File: config.mk
export PLATFORM = asap7
export DESIGN_NAME = serial_queue_ctrl
export DESIGN_NICKNAME = d
export VERILOG_FILES = /design/src/rtl/qctrl_pkg.sv /design/src/rtl/bit_collector.sv /design/src/rtl/serial_queue_ctrl.sv
export SDC_FILE = /design/constraint.sdc
export NUM_CORES = 1
export LEC_CHECK = 0
export BUFFER_PORTS_ARGS = -buffer_cell BUFx3_ASAP7_75t_R
export CELL_PAD_IN_SITES_DETAIL_PLACEMENT = 0
export CELL_PAD_IN_SITES_GLOBAL_PLACEMENT = 1
export CORE_ASPECT_RATIO = 1.1
export CORE_MARGIN = 1.5
export CORE_UTILIZATION = 44
export CORNER = BC
export CTS_CLUSTER_SIZE = 10
export DETAILED_ROUTE_END_ITERATION = 8
export PLACE_DENSITY = 0.85
export SYNTH_ARGS = -nofsm -noshare
export SYNTH_HDL_FRONTEND = slang
export SYNTH_HIERARCHICAL = 1
export SYNTH_MINIMUM_KEEP_SIZE = 0
export SYNTH_SLANG_ARGS = --single-unit
File: constraint.sdc
# times in ps, capacitances in fF
create_clock -name clock_1MHz -period 415 [get_ports clock_1MHz]
set_input_delay 20.75 -clock clock_1MHz [delete_from_list [all_inputs] [get_ports clock_1MHz]]
set_output_delay 20.75 -clock clock_1MHz [all_outputs]
set_load 5 [all_outputs]
File: src/rtl/qctrl_pkg.sv
// rtl/qctrl_pkg.sv - shared types and widths for the serial queue controller
package qctrl_pkg;

    localparam int BYTE_W = 8;
    localparam int CNT_W  = 3;

    typedef enum logic [1:0] {
        COLLECT = 2'd0,
        HOLD    = 2'd1,
        PUSH    = 2'd2
    } state_e;

endpackage

File: src/rtl/bit_collector.sv
// rtl/bit_collector.sv - serial-to-parallel shift register with bit counter
module bit_collector
    import qctrl_pkg::*;
(
    input  logic              clk_i,
    input  logic              rst_ni,
    input  logic              shift_i,
    input  logic              bit_i,
    output logic [BYTE_W-1:0] byte_o,
    output logic              done_o
);

    logic [BYTE_W-1:0] byte_q;
    logic [CNT_W-1:0]  cnt_q;

    // Shift MSB-first with the new bit entering bit 0; the counter wraps naturally after 8 bits.
    always_ff @(posedge clk_i or negedge rst_ni) begin
        if (!rst_ni) begin
            byte_q <= '0;
            cnt_q  <= '0;
        end else if (shift_i) begin
            byte_q <= {byte_q[BYTE_W-2:0], bit_i};
            cnt_q  <= cnt_q + 1'b1;
        end
    end

    assign byte_o = byte_q;
    assign done_o = shift_i && (cnt_q == {CNT_W{1'b1}});

endmodule

File: src/rtl/serial_queue_ctrl.sv
// rtl/serial_queue_ctrl.sv - serial byte assembler feeding an external queue (QCTRL_AUTO_ENQ_EN: push without enqueue strobe)
module serial_queue_ctrl
    import qctrl_pkg::*;
(
    input  logic              clock_1MHz,
    input  logic              rst,
    input  logic              data_in,
    input  logic              write_in,
    input  logic              enqueue_in,
    input  logic              dequeue_in,
    output logic              status_out,
    output logic [BYTE_W-1:0] data_out,
    output logic              data_valid_out,
    output logic [1:0]        err_out,
    output logic              q_wr_en_out,
    output logic [BYTE_W-1:0] q_wr_data_out,
    output logic              q_rd_en_out,
    input  logic              q_full_in,
    input  logic              q_empty_in,
    input  logic [BYTE_W-1:0] q_rd_data_in
);

    state_e            state_q, state_d;
    logic              write_q, enq_q, deq_q;
    logic              write_edge, enq_edge, deq_edge;
    logic              shift_en, byte_done;
    logic [BYTE_W-1:0] byte_w;
    logic              ovf_set, unf_set;
    logic              rd_en_q, rd_en_d;
    logic              pend_q, pend_d;
    logic              rd_wait_q;
    logic              valid_q;
    logic [BYTE_W-1:0] data_q;
    logic [1:0]        err_q, err_d;

    assign write_edge = write_in   && !write_q;
    assign enq_edge   = enqueue_in && !enq_q;
    assign deq_edge   = dequeue_in && !deq_q;
    assign shift_en   = write_edge && (state_q == COLLECT);

    bit_collector u_bit_collector (
        .clk_i   (clock_1MHz),
        .rst_ni  (rst),
        .shift_i (shift_en),
        .bit_i   (data_in),
        .byte_o  (byte_w),
        .done_o  (byte_done)
    );

    // Registered copies of the strobes so each held strobe acts only once.
    always_ff @(posedge clock_1MHz or negedge rst) begin
        if (!rst) begin
            write_q <= 1'b0;
            enq_q   <= 1'b0;
            deq_q   <= 1'b0;
        end else begin
            write_q <= write_in;
            enq_q   <= enqueue_in;
            deq_q   <= dequeue_in;
        end
    end

    // Byte FSM state register.
    always_ff @(posedge clock_1MHz or negedge rst) begin
        if (!rst) begin
            state_q <= COLLECT;
        end else begin
            state_q <= state_d;
        end
    end

    // Byte FSM next state; a full queue on an enqueue attempt raises overflow and keeps the byte.
    always_comb begin
        state_d = state_q;
        ovf_set = 1'b0;
        case (state_q)
            COLLECT: if (byte_done) state_d = HOLD;
            HOLD: begin
`ifdef QCTRL_AUTO_ENQ_EN
                if (!q_full_in) begin
                    state_d = PUSH;
                end else if (enq_edge) begin
                    ovf_set = 1'b1;
                end
`else
                if (enq_edge) begin
                    if (q_full_in) ovf_set = 1'b1;
                    else           state_d = PUSH;
                end
`endif
            end
            PUSH:    state_d = COLLECT;
            default: state_d = COLLECT;
        endcase
    end

    // Dequeue request: a request landing on the PUSH cycle is deferred one cycle so reads never overlap writes.
    always_comb begin
        rd_en_d = 1'b0;
        pend_d  = pend_q;
        unf_set = 1'b0;
        if (pend_q) begin
            pend_d = 1'b0;
            if (q_empty_in) unf_set = 1'b1;
            else            rd_en_d = 1'b1;
        end else if (deq_edge) begin
            if (state_d == PUSH)  pend_d  = 1'b1;
            else if (q_empty_in)  unf_set = 1'b1;
            else                  rd_en_d = 1'b1;
        end
        err_d = err_q | {unf_set, ovf_set};
    end

    // Read pipeline: strobe, one-cycle queue latency, then capture with a valid pulse; sticky error flags.
    always_ff @(posedge clock_1MHz or negedge rst) begin
        if (!rst) begin
            rd_en_q   <= 1'b0;
            pend_q    <= 1'b0;
            rd_wait_q <= 1'b0;
            valid_q   <= 1'b0;
            data_q    <= '0;
            err_q     <= 2'b00;
        end else begin
            rd_en_q   <= rd_en_d;
            pend_q    <= pend_d;
            rd_wait_q <= rd_en_q;
            valid_q   <= rd_wait_q;
            if (rd_wait_q) data_q <= q_rd_data_in;
            err_q     <= err_d;
        end
    end

    assign status_out     = (state_q == COLLECT);
    assign q_wr_en_out    = (state_q == PUSH);
    assign q_wr_data_out  = q_wr_en_out ? byte_w : '0;
    assign q_rd_en_out    = rd_en_q;
    assign data_out       = data_q;
    assign data_valid_out = valid_q;
    assign err_out        = err_q;

endmodule

After elaboration in Yosys (flattened, before gate mapping)
Index checks and enable logic that the tools add are counted.

Bits in registers: 30. Bits in latches: 0. Bits in writable memories: 0. Memory bits (read-only): 0. Input bits: 16. Memories: 0.

$add $sub $neg: 1. Multipliers: 0. Div/mod/pow operators: 0. Magnitude comparators: 0. Equal/unequal tests: 4. Shift operators: 0. Muxes and demuxes: 19. Bitwise logic cells: 1. Reduce and logical (&&, ||, !) cells: 9.

Operators by type and width (count): 1-bit 2-to-1 mux (14); 8-bit 2-to-1 mux (1); 2-bit 2-to-1 mux (3); 1-bit logical AND (5); 2-bit == test (second input constant) (2); 2-bit one-hot mux with 2 select lines (1); 3-bit by 1-bit adder with 3-bit output (second input constant) (1); 3-bit == test (second input constant) (1); 1-bit zero test (3); 2-bit by 1-bit == test with 1-bit output (second input constant) (1); 2-bit zero test (1); 2-bit OR (1).

Depth between registers and ports, before layout
Gate-level depths: netlist of the first run.

Word-level depth: 11. Depth in mapped cells: 8.

Hierarchy
The synthesis of the first run kept the hierarchy.

Modules (own cells, without submodules): serial_queue_ctrl (times used 1, cells each 79, area an instance 12.233 µm², sequential area each 7.203 µm²); bit_collector (times used 1, cells each 45, area an instance 7.100 µm², sequential area each 4.170 µm²).

Worst setup path after synthesis of the first run
No wires, ideal clock.

Kind: register to register. From: register state_q[0]. To: register state_q[0]. Library setup time: 14.8 ps. Data arrival time: 189.3 ps. Path slack: 210.9 ps. Cell stages (with the launch flop): 9. Clock period less this slack: 204.1 ps. Cells stage by stage: DFFASRHQNx1 > BUFx3 > AND2x2 > AND3x1 > BUFx6f > INVx4 > OR3x2 > NOR2x1 > OA211x2.

Longest elaborated chain between the ends: 5. Elaborated cells on any way between the ends: 8. Classes of those cells: eq/ne: 1; mux: 4; reduce/logical: 3.

RTL lines: start: declaration (RTL line serial_queue_ctrl.sv:23) `state_e state_q, state_d;`; start signal: assignment (RTL line serial_queue_ctrl.sv:68) `state_q <= state_d;`; 2-bit zero test; named net status_out (RTL line serial_queue_ctrl.sv:11) `output logic status_out,`; 1-bit logical AND (RTL line serial_queue_ctrl.sv:39) `assign shift_en = write_edge && (state_q == COLLECT);`; named net shift_en (RTL line serial_queue_ctrl.sv:26) `logic shift_en, byte_done;`; 1-bit logical AND (RTL line bit_collector.sv:28) `assign done_o = shift_i && (cnt_q == {CNT_W{1'b1}});`; named net byte_done (RTL line serial_queue_ctrl.sv:26); 2-bit 2-to-1 mux (RTL line serial_queue_ctrl.sv:77) `COLLECT: if (byte_done) state_d = HOLD;`; 2-bit one-hot mux with 2 select lines (RTL line serial_queue_ctrl.sv:76) `case (state_q)`; named net state_d[0] (RTL line serial_queue_ctrl.sv:23).

The timed path passes the listed nets, and every way through them passes these cells. A chain may end at the register's enable or synchronous reset.

Final worst setup path of the first run
From: register state_q[0]. To: register state_q[0].

Longest elaborated chain between the ends: 5. Elaborated cells on any way between the ends: 8. Classes of those cells: eq/ne: 1; mux: 4; reduce/logical: 3.

RTL lines (RTL line): 2-bit zero test (serial_queue_ctrl.sv:39); 1-bit logical AND (serial_queue_ctrl.sv:39); named net shift_en (serial_queue_ctrl.sv:26); 1-bit logical AND (bit_collector.sv:28); named net byte_done (serial_queue_ctrl.sv:26); 2-bit 2-to-1 mux (serial_queue_ctrl.sv:77); 2-bit one-hot mux with 2 select lines (serial_queue_ctrl.sv:76); named net state_d[0] (serial_queue_ctrl.sv:23).

The timed path passes the listed nets, and every way through them passes these cells.

==> results of run 1 <==
==> power by group through the flow <==
stage | clock [mW] | sequential (mW) | combinational, mW
3_5_place_dp | 0 | 0.162 | 0.127
2_1_floorplan | 0 | 0.155 | 0.102
3_3_place_gp | 0 | 0.161 | 0.126
5_1_grt | 0.0643 | 0.161 | 0.135
4_1_cts | 0.0616 | 0.159 | 0.131
6_report | 0.0603 | 0.159 | 0.130
==> per-layer routing <==
layer / GRT usage [%] / up-vias / part of all wire (%)
M1: - / 525 / -
M2: 9.21 / 705 / 34
M3: 10.2 / 73 / 50
M4: 2.37 / 32 / 8.5
M5: 2.22 / 0 / 6.8
M6: 0 / 0 / 0
M7: 0 / - / 0
==> cell type report <==
type                            count  area, um2  area share [%]
Clock buffer                        6      0.539            2.02
Tie cell                           30       1.31            4.91
Tap cell                           50       1.46            5.46
Timing Repair Buffer               55       4.55            17.0
Sequential cell                    30       11.4            42.6
Multi-Input combinational cell     62       6.24            23.4
Inverter                           26       1.24            4.64
==> Yosys cell counts, types with 2 or more instances <==
cell         instances
NAND2x1              9
AOI221x1             2
OA21x2               7
DFFASRHQNx1         30
TIEHIx1              2
AND2x2              13
BUFx3                2
INVx1               22
AO21x1              10
AND4x2               2
AND3x1              11
INVx2                2
==> placed cells by master (no fill, tap or decap) <==
master,synthesis,final
XOR2x2,1,1
DFFASRHQNx1,30,30
BUFx3,2,37
AND3x1,11,11
INVx4,1,1
AND2x2,13,13
BUFx2,1,23
XNOR2x2,1,1
OAI21x1,1,1
AO21x1,10,10
INVx3,1,1
OA21x2,7,7
OA211x2,1,1
TIEHIx1,2,30
BUFx8,0,1
AND4x2,2,2
AOI221x1,2,2
OR3x2,1,1
INVx1,22,22
NAND2x1,9,9
OR3x1,1,1
NOR2x1,1,1
INVx2,2,2
AND5x2,1,1
==> cell families (layout without fill, tap and decap cells) <==
kind of cell,Yosys count,after routing,share of synthesized area [%]
compound gates,21,21,11.5
xor+xnor,2,2,1.66
buf+inv,30,87,8.45
flops,30,30,58.8
other cells,2,30,0.452
simple gates,39,39,19.1
==> critical path: stages, from the launching register on <==
cell and delay (ps):
DFFASRHQNx1 72, AND2x2 23, AND3x1 65, INVx4 11, OR3x2 30, NOR2x1 8, OA211x2 19
==> repair_timing <==
action	CTS	global route
hold endpoints to repair	45	1
setup buffers	0	0
gates resized for setup	0	0
hold buffers	17	1
==> through the flow <==
step / cells / utilization [%]
global route: 259 / 63.2
detailed placement: 235 / 58.8
CTS: 258 / 63.0
floorplan: 152 / -
global placement: 235 / 58.8
finish: 259 / 63.2
==> flip-flops by register name (all words and copies together), names as in the netlist <==
| name | count |
|---|---|
| data_out | 8 |
| data_valid_out | 1 |
| deq_q | 1 |
| enq_q | 1 |
| err_out | 2 |
| pend_q | 1 |
| q_rd_en_out | 1 |
| rd_wait_q | 1 |
| state_q | 2 |
| u_bit_collector/byte_o | 8 |
| u_bit_collector/cnt_q | 3 |
| write_q | 1 |
==> worst paths after layout <==
path | from | endpoint | slack (ps) | depth (start not counted)
setup / recovery | state_q[0] | state_q[0] | 174 | 6
hold / removal | rst | deq_q | -0.6 | 2
setup reg to reg | state_q[0] | state_q[0] | 174 | 6
hold reg to reg | q_rd_en_out | rd_wait_q | 33 | 1
max in group asynchronous | rst | u_bit_collector/byte_o[4] | 395 | 2
min in group clock_1MHz | data_in | u_bit_collector/byte_o[0] | 6 | 3
==> impl_metrics.json, run 1 <==
{
  "drv_slew": 0,
  "syn_area_per_cell_um2": 0.156,
  "dr.pass1.iters": 2,
  "route.m3.wl_um": 184,
  "power_mw": 0.349,
  "fillerInstances": 241,
  "path_max_fanout": 17,
  "cts.clk_slew.worst_paths_ps": 19,
  "synth.distinct_cells": 24,
  "portBuffers": 37,
  "cts_root_buffer": "BUFx2",
  "start_kind": "flop",
  "fp.dieW_um": 9.32,
  "place.gp.congestion": 0.499,
  "vdd.ir_drop.worst_v": 0.00244,
  "grt_start_max_net_pins": 31,
  "wl_m4_um": 31,
  "die_y_um": 9.95,
  "rows": 25,
  "hold_class": "input port to async pin",
  "crit_required_ps": 439,
  "ys_ff_latch": 30,
  "cp-end-kind": "flop",
  "p_leak_nw": 13.0,
  "combinationalPowerShare_pct": 37.3,
  "synthFlopType": "DFFASRHQNx1",
  "grt_pass1_wl_um": 584,
  "path_class": "flop to flop",
  "overflow": 0,
  "powerDensity_nw_per_um2": 13100,
  "final_layout_size_suffix_gt1_share_pct": 44.0,
  "synthTopCellsByArea": "DFFASRHQNx1 59%, AND2x2 5.9%, AND3x1 5.0%",
  "drt_iter0_drc": 30,
  "wl_um": 365,
  "die_area_um2": 92.8,
  "internal_power_mw": 0.228,
  "fin_ws_ps": 174,
  "initial_core_util_pct": 45.7,
  "antenna_cells": 0,
  "nets": 226,
  "finalCritPeriodShare_pct": 58.1,
  "fin_skew_ps": 2.40,
  "dp_hpwl_um": 285,
  "synth_top_area_share_pct": 58.8,
  "rsz0062_at_grt": "no",
  "maxSlewHeadroom_pct": 63.5,
  "hold_viol": 1,
  "clockBufferDepth": 2,
  "setup_tns_ps": 0,
  "netlist_area_um2": 19.3,
  "clock_latency_ps": 35,
  "place_ws_ps": 176,
  "violations": "negative hold slack",
  "vias_per_cell": 5.15,
  "hold_slack_ps": -0.557,
  "grt_pass1_vias": 1286,
  "yosysTopAreaCell": "DFFASRHQNx1",
  "numCtsBuffers": 5,
  "wl_per_cell_um": 1.41,
  "final_area_um2": 26.7,
  "grt_usage_pct": 4.90,
  "finalSetupViolCount": 0,
  "cp.arrival_ps": 265,
  "placed_cell_area_um2": 24.9,
  "ys_warn_count": 33,
  "ant_nets": 0,
  "worstMarginPinSlew_ps": 117,
  "numClockSinks": 30,
  "switchingPower_mw": 0.121,
  "vias": 1335,
  "status": "complete, but fails checks",
  "syn2layout_area_growth_pct": 38.2,
  "max_freq_mhz": 4150,
  "wl_m2_um": 124,
  "cts_tree": "done",
  "htreeDepth": 2,
  "swShare_pct": 34.7,
  "seqPwrFrac_pct": 45.5,
  "io_pins": 38,
  "drc": 0,
  "synth-async-reset-ratio_pct": 100,
  "yosysSeqAreaShare_pct": 58.8,
  "p_clk_share_pct": 17.3,
  "maxCapViolCount": 0,
  "synth_cells": 124,
  "core_um2": 42.3,
  "min_period_ps": 241
}
(Power assumes the default switching activity.)
==> inputs of run 2 (changes only) <==
--- a/config.mk
+++ b/config.mk
@@ -10,11 +10,11 @@
 export CELL_PAD_IN_SITES_GLOBAL_PLACEMENT = 1
 export CORE_ASPECT_RATIO = 1.1
 export CORE_MARGIN = 1.5
-export CORE_UTILIZATION = 44
+export CORE_UTILIZATION = 42
 export CORNER = BC
 export CTS_CLUSTER_SIZE = 10
 export DETAILED_ROUTE_END_ITERATION = 8
-export PLACE_DENSITY = 0.85
+export PLACE_DENSITY = 0.82
 export SYNTH_ARGS = -nofsm -noshare
 export SYNTH_HDL_FRONTEND = slang
 export SYNTH_HIERARCHICAL = 1
==> constraint.sdc (replaced) <==
# times in ps, capacitances in fF
create_clock -name clock_1MHz -period 245 [get_ports clock_1MHz]
set_input_delay 12.25 -clock clock_1MHz [delete_from_list [all_inputs] [get_ports clock_1MHz]]
set_output_delay 12.25 -clock clock_1MHz [all_outputs]
set_load 5 [all_outputs]
==> run 2 against run 1 <==
Against the previous run:
- the flow now finishes without violations
- wire length rose by 6.8%
- worst setup slack worse by 100 ps
- via count increased by 6.0%
- die area rose by 3.3%
- cell area is 5.8% higher
- sequential share of layout area decreased by 2.3 points
- clock power increased to 2.5 times the previous value
- critical path depth stayed put
==> impl_metrics.json, run 2 (same netlist as run 1, synthesis figures left out) <==
{
  "wl_um": 390,
  "worstMarginPinSlew_ps": 98.1,
  "holdPathStages": 4,
  "grt_pass1_wl_um": 632,
  "path_class": "flop to flop",
  "clock_latency_ps": 37,
  "rows": 25,
  "syn2layout_area_growth_pct": 46.2,
  "antenna_cells": 0,
  "dp_hpwl_um": 269,
  "grt_start_max_net_pins": 31,
  "swShare_pct": 33.7,
  "fin_ws_ps": 70.2,
  "die_area_um2": 95.8,
  "wl_per_cell_um": 1.41,
  "ant_nets": 0,
  "vias": 1415,
  "worstPathBufferInverterCount": 1,
  "powerDensity_nw_per_um2": 23000,
  "dr.pass1.iters": 3,
  "setup_tns_ps": 0,
  "placed_cell_area_um2": 25.0,
  "portBuffers": 37,
  "finalCritPeriodShare_pct": 71.3,
  "grt_pass1_vias": 1355,
  "cts_root_buffer": "BUFx2",
  "die_y_um": 10.1,
  "reg2reg_depth": 6,
  "drt_iter0_drc": 43,
  "start_kind": "flop",
  "cp_top_family": "simple AND/OR/NAND/NOR gates",
  "mostFrequentLayoutCell": "BUFx3",
  "vdd.ir_drop.worst_v": 0.00354,
  "place.gp.congestion": 0.511,
  "cp_slowest_cell": "DFFASRHQNx1",
  "fin_skew_ps": 3.64,
  "hold_viol": 0,
  "min_to": "q_rd_en_out",
  "max_stage_delay_ps": 53,
  "maxSlewHeadroom_pct": 69.4,
  "internal_power_mw": 0.431,
  "r2r_slack_ps": 70,
  "hold_class": "input port to flop",
  "nets": 242,
  "clockBufferDepth": 2,
  "reg2reg_from": "state_q[1]",
  "finalSetupViolCount": 0,
  "min_period_ps": 175,
  "maxCapViolCount": 0,
  "seqPwrFrac_pct": 40.0,
  "overflow": 0,
  "final_cells": 277,
  "p_leak_nw": 14.1,
  "final_area_um2": 28.3,
  "status": "finished, final reports clean",
  "path_max_fanout": 5,
  "rr_endpoint": "state_q[0]",
  "p_clk_share_pct": 23.3,
  "grt_usage_pct": 5.31,
  "final_layout_size_suffix_gt1_share_pct": 48.5,
  "numCtsBuffers": 5,
  "wl_m4_um": 29,
  "switchingPower_mw": 0.219,
  "dp.cells": 237,
  "crit_chain": "AND2x2, AND3x1, INVx4, OR3x2, NOR2x1, OA211x2",
  "initial_core_util_pct": 44.6,
  "post-cts-setup-buffers": 0,
  "max_freq_mhz": 5720,
  "power_mw": 0.650,
  "cts_tree": "done",
  "htreeDepth": 2,
  "cp-end-kind": "flop",
  "drc": 0,
  "vias_per_cell": 5.11,
  "cp.arrival_ps": 200,
  "hold_slack_ps": 3.48,
  "core_um2": 43.4,
  "route.m3.wl_um": 191,
  "final_cell_mix": "39 x BUFx3, 37 x BUFx2, 30 x DFFASRHQNx1, 30 x TIEHIx1, 22 x INVx1",
  "top_layer": "M5",
  "io_pins": 38,
  "rsz0062_at_grt": "no",
  "hold_start": "q_empty_in",
  "combinationalPowerShare_pct": 36.6,
  "wl_m2_um": 146,
  "place_ws_ps": 71.8,
  "cts.clk_slew.worst_paths_ps": 21,
  "fin_util_pct": 65.2,
  "crit_required_ps": 270,
  "drv_slew": 0,
  "fp.dieW_um": 9.47,
  "numClockSinks": 30
}
## run 2: how the worst max path moves through the flow
| stage | from | cells past startpoint | endpoint |
|---|---|---|---|
| after floorplan | state_q[0] | 8 | state_q[0] |
| after global routing | state_q[1] | 3 | q_wr_data_out[7] |
| after global placement | state_q[1] | 6 | state_q[0] |
| after detailed placement | state_q[1] | 6 | state_q[0] |
| after CTS | state_q[1] | 3 | q_wr_data_out[7] |
| final | state_q[1] | 6 | state_q[0] |
## run 2: power by group through the flow
stage / clock, mW / combinational (mW) / sequential (mW)
after global routing: 0.161 / 0.248 / 0.264
after detailed placement: 0 / 0.227 / 0.266
after CTS: 0.154 / 0.239 / 0.261
final: 0.152 / 0.238 / 0.260
after global placement: 0 / 0.225 / 0.265
after floorplan: 0 / 0.173 / 0.263
## run 2: layout make-up
type	instances	area [um2]
inverter	26	1.24
sequential	30	11.4
multi-input combinational	62	6.24
tie	30	1.31
fill	249	15.1
clock buffer	7	0.831
timing repair buffer	71	5.74
tap	50	1.46
clock inverter	1	0.0729
## run 2: layer usage
layer | vias up | track usage [%]
M7 | - | 0
M6 | 0 | 0
M5 | 0 | 2.28
M4 | 29 | 2.54
M3 | 82 | 10.4
M2 | 745 | 10.8
M1 | 559 | -
## run 2: worst min-delay path: cells and delay by family
kind,cells,cell delay (ps)
buf+inv,3,33
compound gates,1,8
## run 2: what timing repair did
action,in CTS,in global routing
hold buffers,32,0
gates resized for setup,0,0
endpoints found under the hold margin,47,0
==> inputs of run 3 (changes only) <==
--- a/config.mk
+++ b/config.mk
@@ -10,11 +10,11 @@
 export CELL_PAD_IN_SITES_GLOBAL_PLACEMENT = 1
 export CORE_ASPECT_RATIO = 1.1
 export CORE_MARGIN = 1.5
-export CORE_UTILIZATION = 42
+export CORE_UTILIZATION = 38
 export CORNER = BC
 export CTS_CLUSTER_SIZE = 10
 export DETAILED_ROUTE_END_ITERATION = 8
-export PLACE_DENSITY = 0.82
+export PLACE_DENSITY = 0.78
 export SYNTH_ARGS = -nofsm -noshare
 export SYNTH_HDL_FRONTEND = slang
 export SYNTH_HIERARCHICAL = 1
==> constraint.sdc (replaced) <==
# times in ps, capacitances in fF
create_clock -name clock_1MHz -period 160 [get_ports clock_1MHz]
set_input_delay 8 -clock clock_1MHz [delete_from_list [all_inputs] [get_ports clock_1MHz]]
set_output_delay 8 -clock clock_1MHz [all_outputs]
set_load 5 [all_outputs]
==> run 3 against run 2 <==
Against the previous run:
- via count grew 2.3%
- wire length grew 1.8%
- hold slack gained 0.72 ps
- first-iteration DRC count shrank 79%
- critical path depth shrank 2
- largest cell class unchanged
==> impl_metrics.json, run 3 (same netlist as run 1, synthesis figures left out) <==
{
  "io_pins": 38,
  "final_cell_mix": "41 x BUFx3, 38 x BUFx2, 30 x DFFASRHQNx1, 30 x TIEHIx1, 21 x INVx1",
  "switchingPower_mw": 0.333,
  "rsz0062_at_grt": "yes",
  "mostFrequentLayoutCell": "BUFx3",
  "wl_um": 397,
  "vdd.ir_drop.worst_v": 0.00577,
  "die_y_um": 10.5,
  "cts_root_buffer": "BUFx2",
  "drt_iter0_drc": 9,
  "cp.arrival_ps": 150,
  "finalSetupViolCount": 0,
  "grt_pass1_wl_um": 642,
  "combinationalPowerShare_pct": 37.8,
  "placed_cell_area_um2": 25.3,
  "grt_start_max_net_pins": 31,
  "grt_usage_pct": 4.88,
  "maxCapViolCount": 0,
  "crit_top_cell": "BUFx3",
  "final_area_um2": 28.8,
  "die_area_um2": 103,
  "antenna_cells": 0,
  "fin_util_pct": 58.6,
  "hold_class": "input port to flop",
  "clockBufferDepth": 2,
  "holdPathStages": 4,
  "cp-end-kind": "output pin",
  "place_ws_ps": 0.120,
  "internal_power_mw": 0.665,
  "reg2reg_from": "state_q[1]",
  "core_um2": 49.2,
  "syn2layout_area_growth_pct": 49.2,
  "hold_viol": 0,
  "worstMarginPinSlew_ps": 99.1,
  "grt_pass1_vias": 1416,
  "ant_nets": 0,
  "max_freq_mhz": 6310,
  "cp_top_family": "flip-flops",
  "dp_hpwl_um": 292,
  "start_kind": "flop",
  "nets": 245,
  "fp.dieW_um": 9.80,
  "finalCritPeriodShare_pct": 99.0,
  "min_period_ps": 158,
  "min_to": "u_bit_collector/byte_o[0]",
  "reg2reg_depth": 6,
  "drc": 0,
  "cts.clk_slew.worst_paths_ps": 20,
  "seqPwrFrac_pct": 40.1,
  "place.gp.congestion": 0.510,
  "rows": 27,
  "p_leak_nw": 14.7,
  "path_max_fanout": 9,
  "numCtsBuffers": 5,
  "rr_endpoint": "state_q[0]",
  "crit_chain": "BUFx3, INVx4, AND3x1, BUFx3",
  "clock_latency_ps": 36,
  "hold_slack_ps": 4.19,
  "wl_per_cell_um": 1.40,
  "final_cells": 284,
  "drv_slew": 0,
  "dr.pass1.iters": 3,
  "cts_tree": "done",
  "r2r_slack_ps": 4,
  "powerDensity_nw_per_um2": 34600,
  "initial_core_util_pct": 39.3,
  "path_class": "flop to output pin",
  "max_stage_delay_ps": 47,
  "cp_slowest_cell": "DFFASRHQNx1",
  "fin_skew_ps": 2.42,
  "numClockSinks": 30,
  "maxSlewHeadroom_pct": 69.0,
  "crit_required_ps": 152,
  "status": "finished, final reports clean",
  "dp.cells": 242,
  "swShare_pct": 33.3,
  "worstPathBufferInverterCount": 3,
  "portBuffers": 37,
  "p_clk_share_pct": 22.1,
  "final_layout_size_suffix_gt1_share_pct": 50.0,
  "htreeDepth": 2,
  "vias_per_cell": 5.10,
  "fin_ws_ps": 1.59,
  "overflow": 0,
  "hold_start": "data_in",
  "vias": 1447
}
==> run 3: cell count changes in the layout (fill, tap and decap cells not counted), sizes merged <==
cell	previous run	this run
BUF	78	82
INV	27	26
==> run 3: power groups by stage <==
stage / logic (mW) / clock network, mW / registers [mW]
floorplan: 0.270 / 0 / 0.403
CTS: 0.376 / 0.225 / 0.401
global placement: 0.352 / 0 / 0.407
global route: 0.391 / 0.233 / 0.405
finish: 0.377 / 0.221 / 0.400
detailed placement: 0.356 / 0 / 0.408
==> run 3: layout make-up <==
type	count	area, um2
clock buffer	8	0.889
timing repair buffer	74	5.99
sequential	30	11.4
multi-input combinational	62	6.42
fill	268	20.4
tap	54	1.57
inverter	26	1.28
tie	30	1.31
==> run 3: worst min-delay path: stages <==
cell and delay [ps]:
BUFx2 11, BUFx3 11, AND2x2 12, AO21x1 12
==> run 3: timing repair <==
item / CTS / global route
endpoints found under the setup margin: 10 / 12
setup buffers: 1 / 0
resized for setup: 3 / 2
hold buffers: 33 / 0
endpoints found under the hold margin: 47 / 0
==> run 3: layer usage <==
| layer | wire (um) | vias up | track usage (%) |
|---|---|---|---|
| M6 | 0 | 0 | 0 |
| M7 | 0 | - | 0 |
| M4 | 34 | 27 | 2.33 |
| M1 | - | 565 | - |
| M2 | 137 | 774 | 8.84 |
| M5 | 16 | 0 | 1.71 |
| M3 | 209 | 81 | 10.8 |
==> run 3: worst max path at each step <==
| stage | slack, ps | depth (start not counted) | start | end |
|---|---|---|---|---|
| after CTS | 0.4 | 6 | state_q[1] | state_q[0] |
| after detailed placement | 0.1 | 6 | state_q[1] | state_q[0] |
| after floorplan | -38 | 8 | state_q[0] | state_q[0] |
| after global placement | 0.6 | 6 | state_q[1] | state_q[0] |
| after global routing | -5 | 4 | state_q[1] | q_wr_data_out[7] |
| final | 2 | 4 | state_q[1] | q_wr_data_out[7] |
==> run 3: per-stage QoR <==
step	setup TNS (ps)	power, mW
global route	-29.1	1.03
detailed placement	0	0.764
floorplan	-247	0.673
global placement	0	0.759
finish	0	0.997
CTS	0	1.00
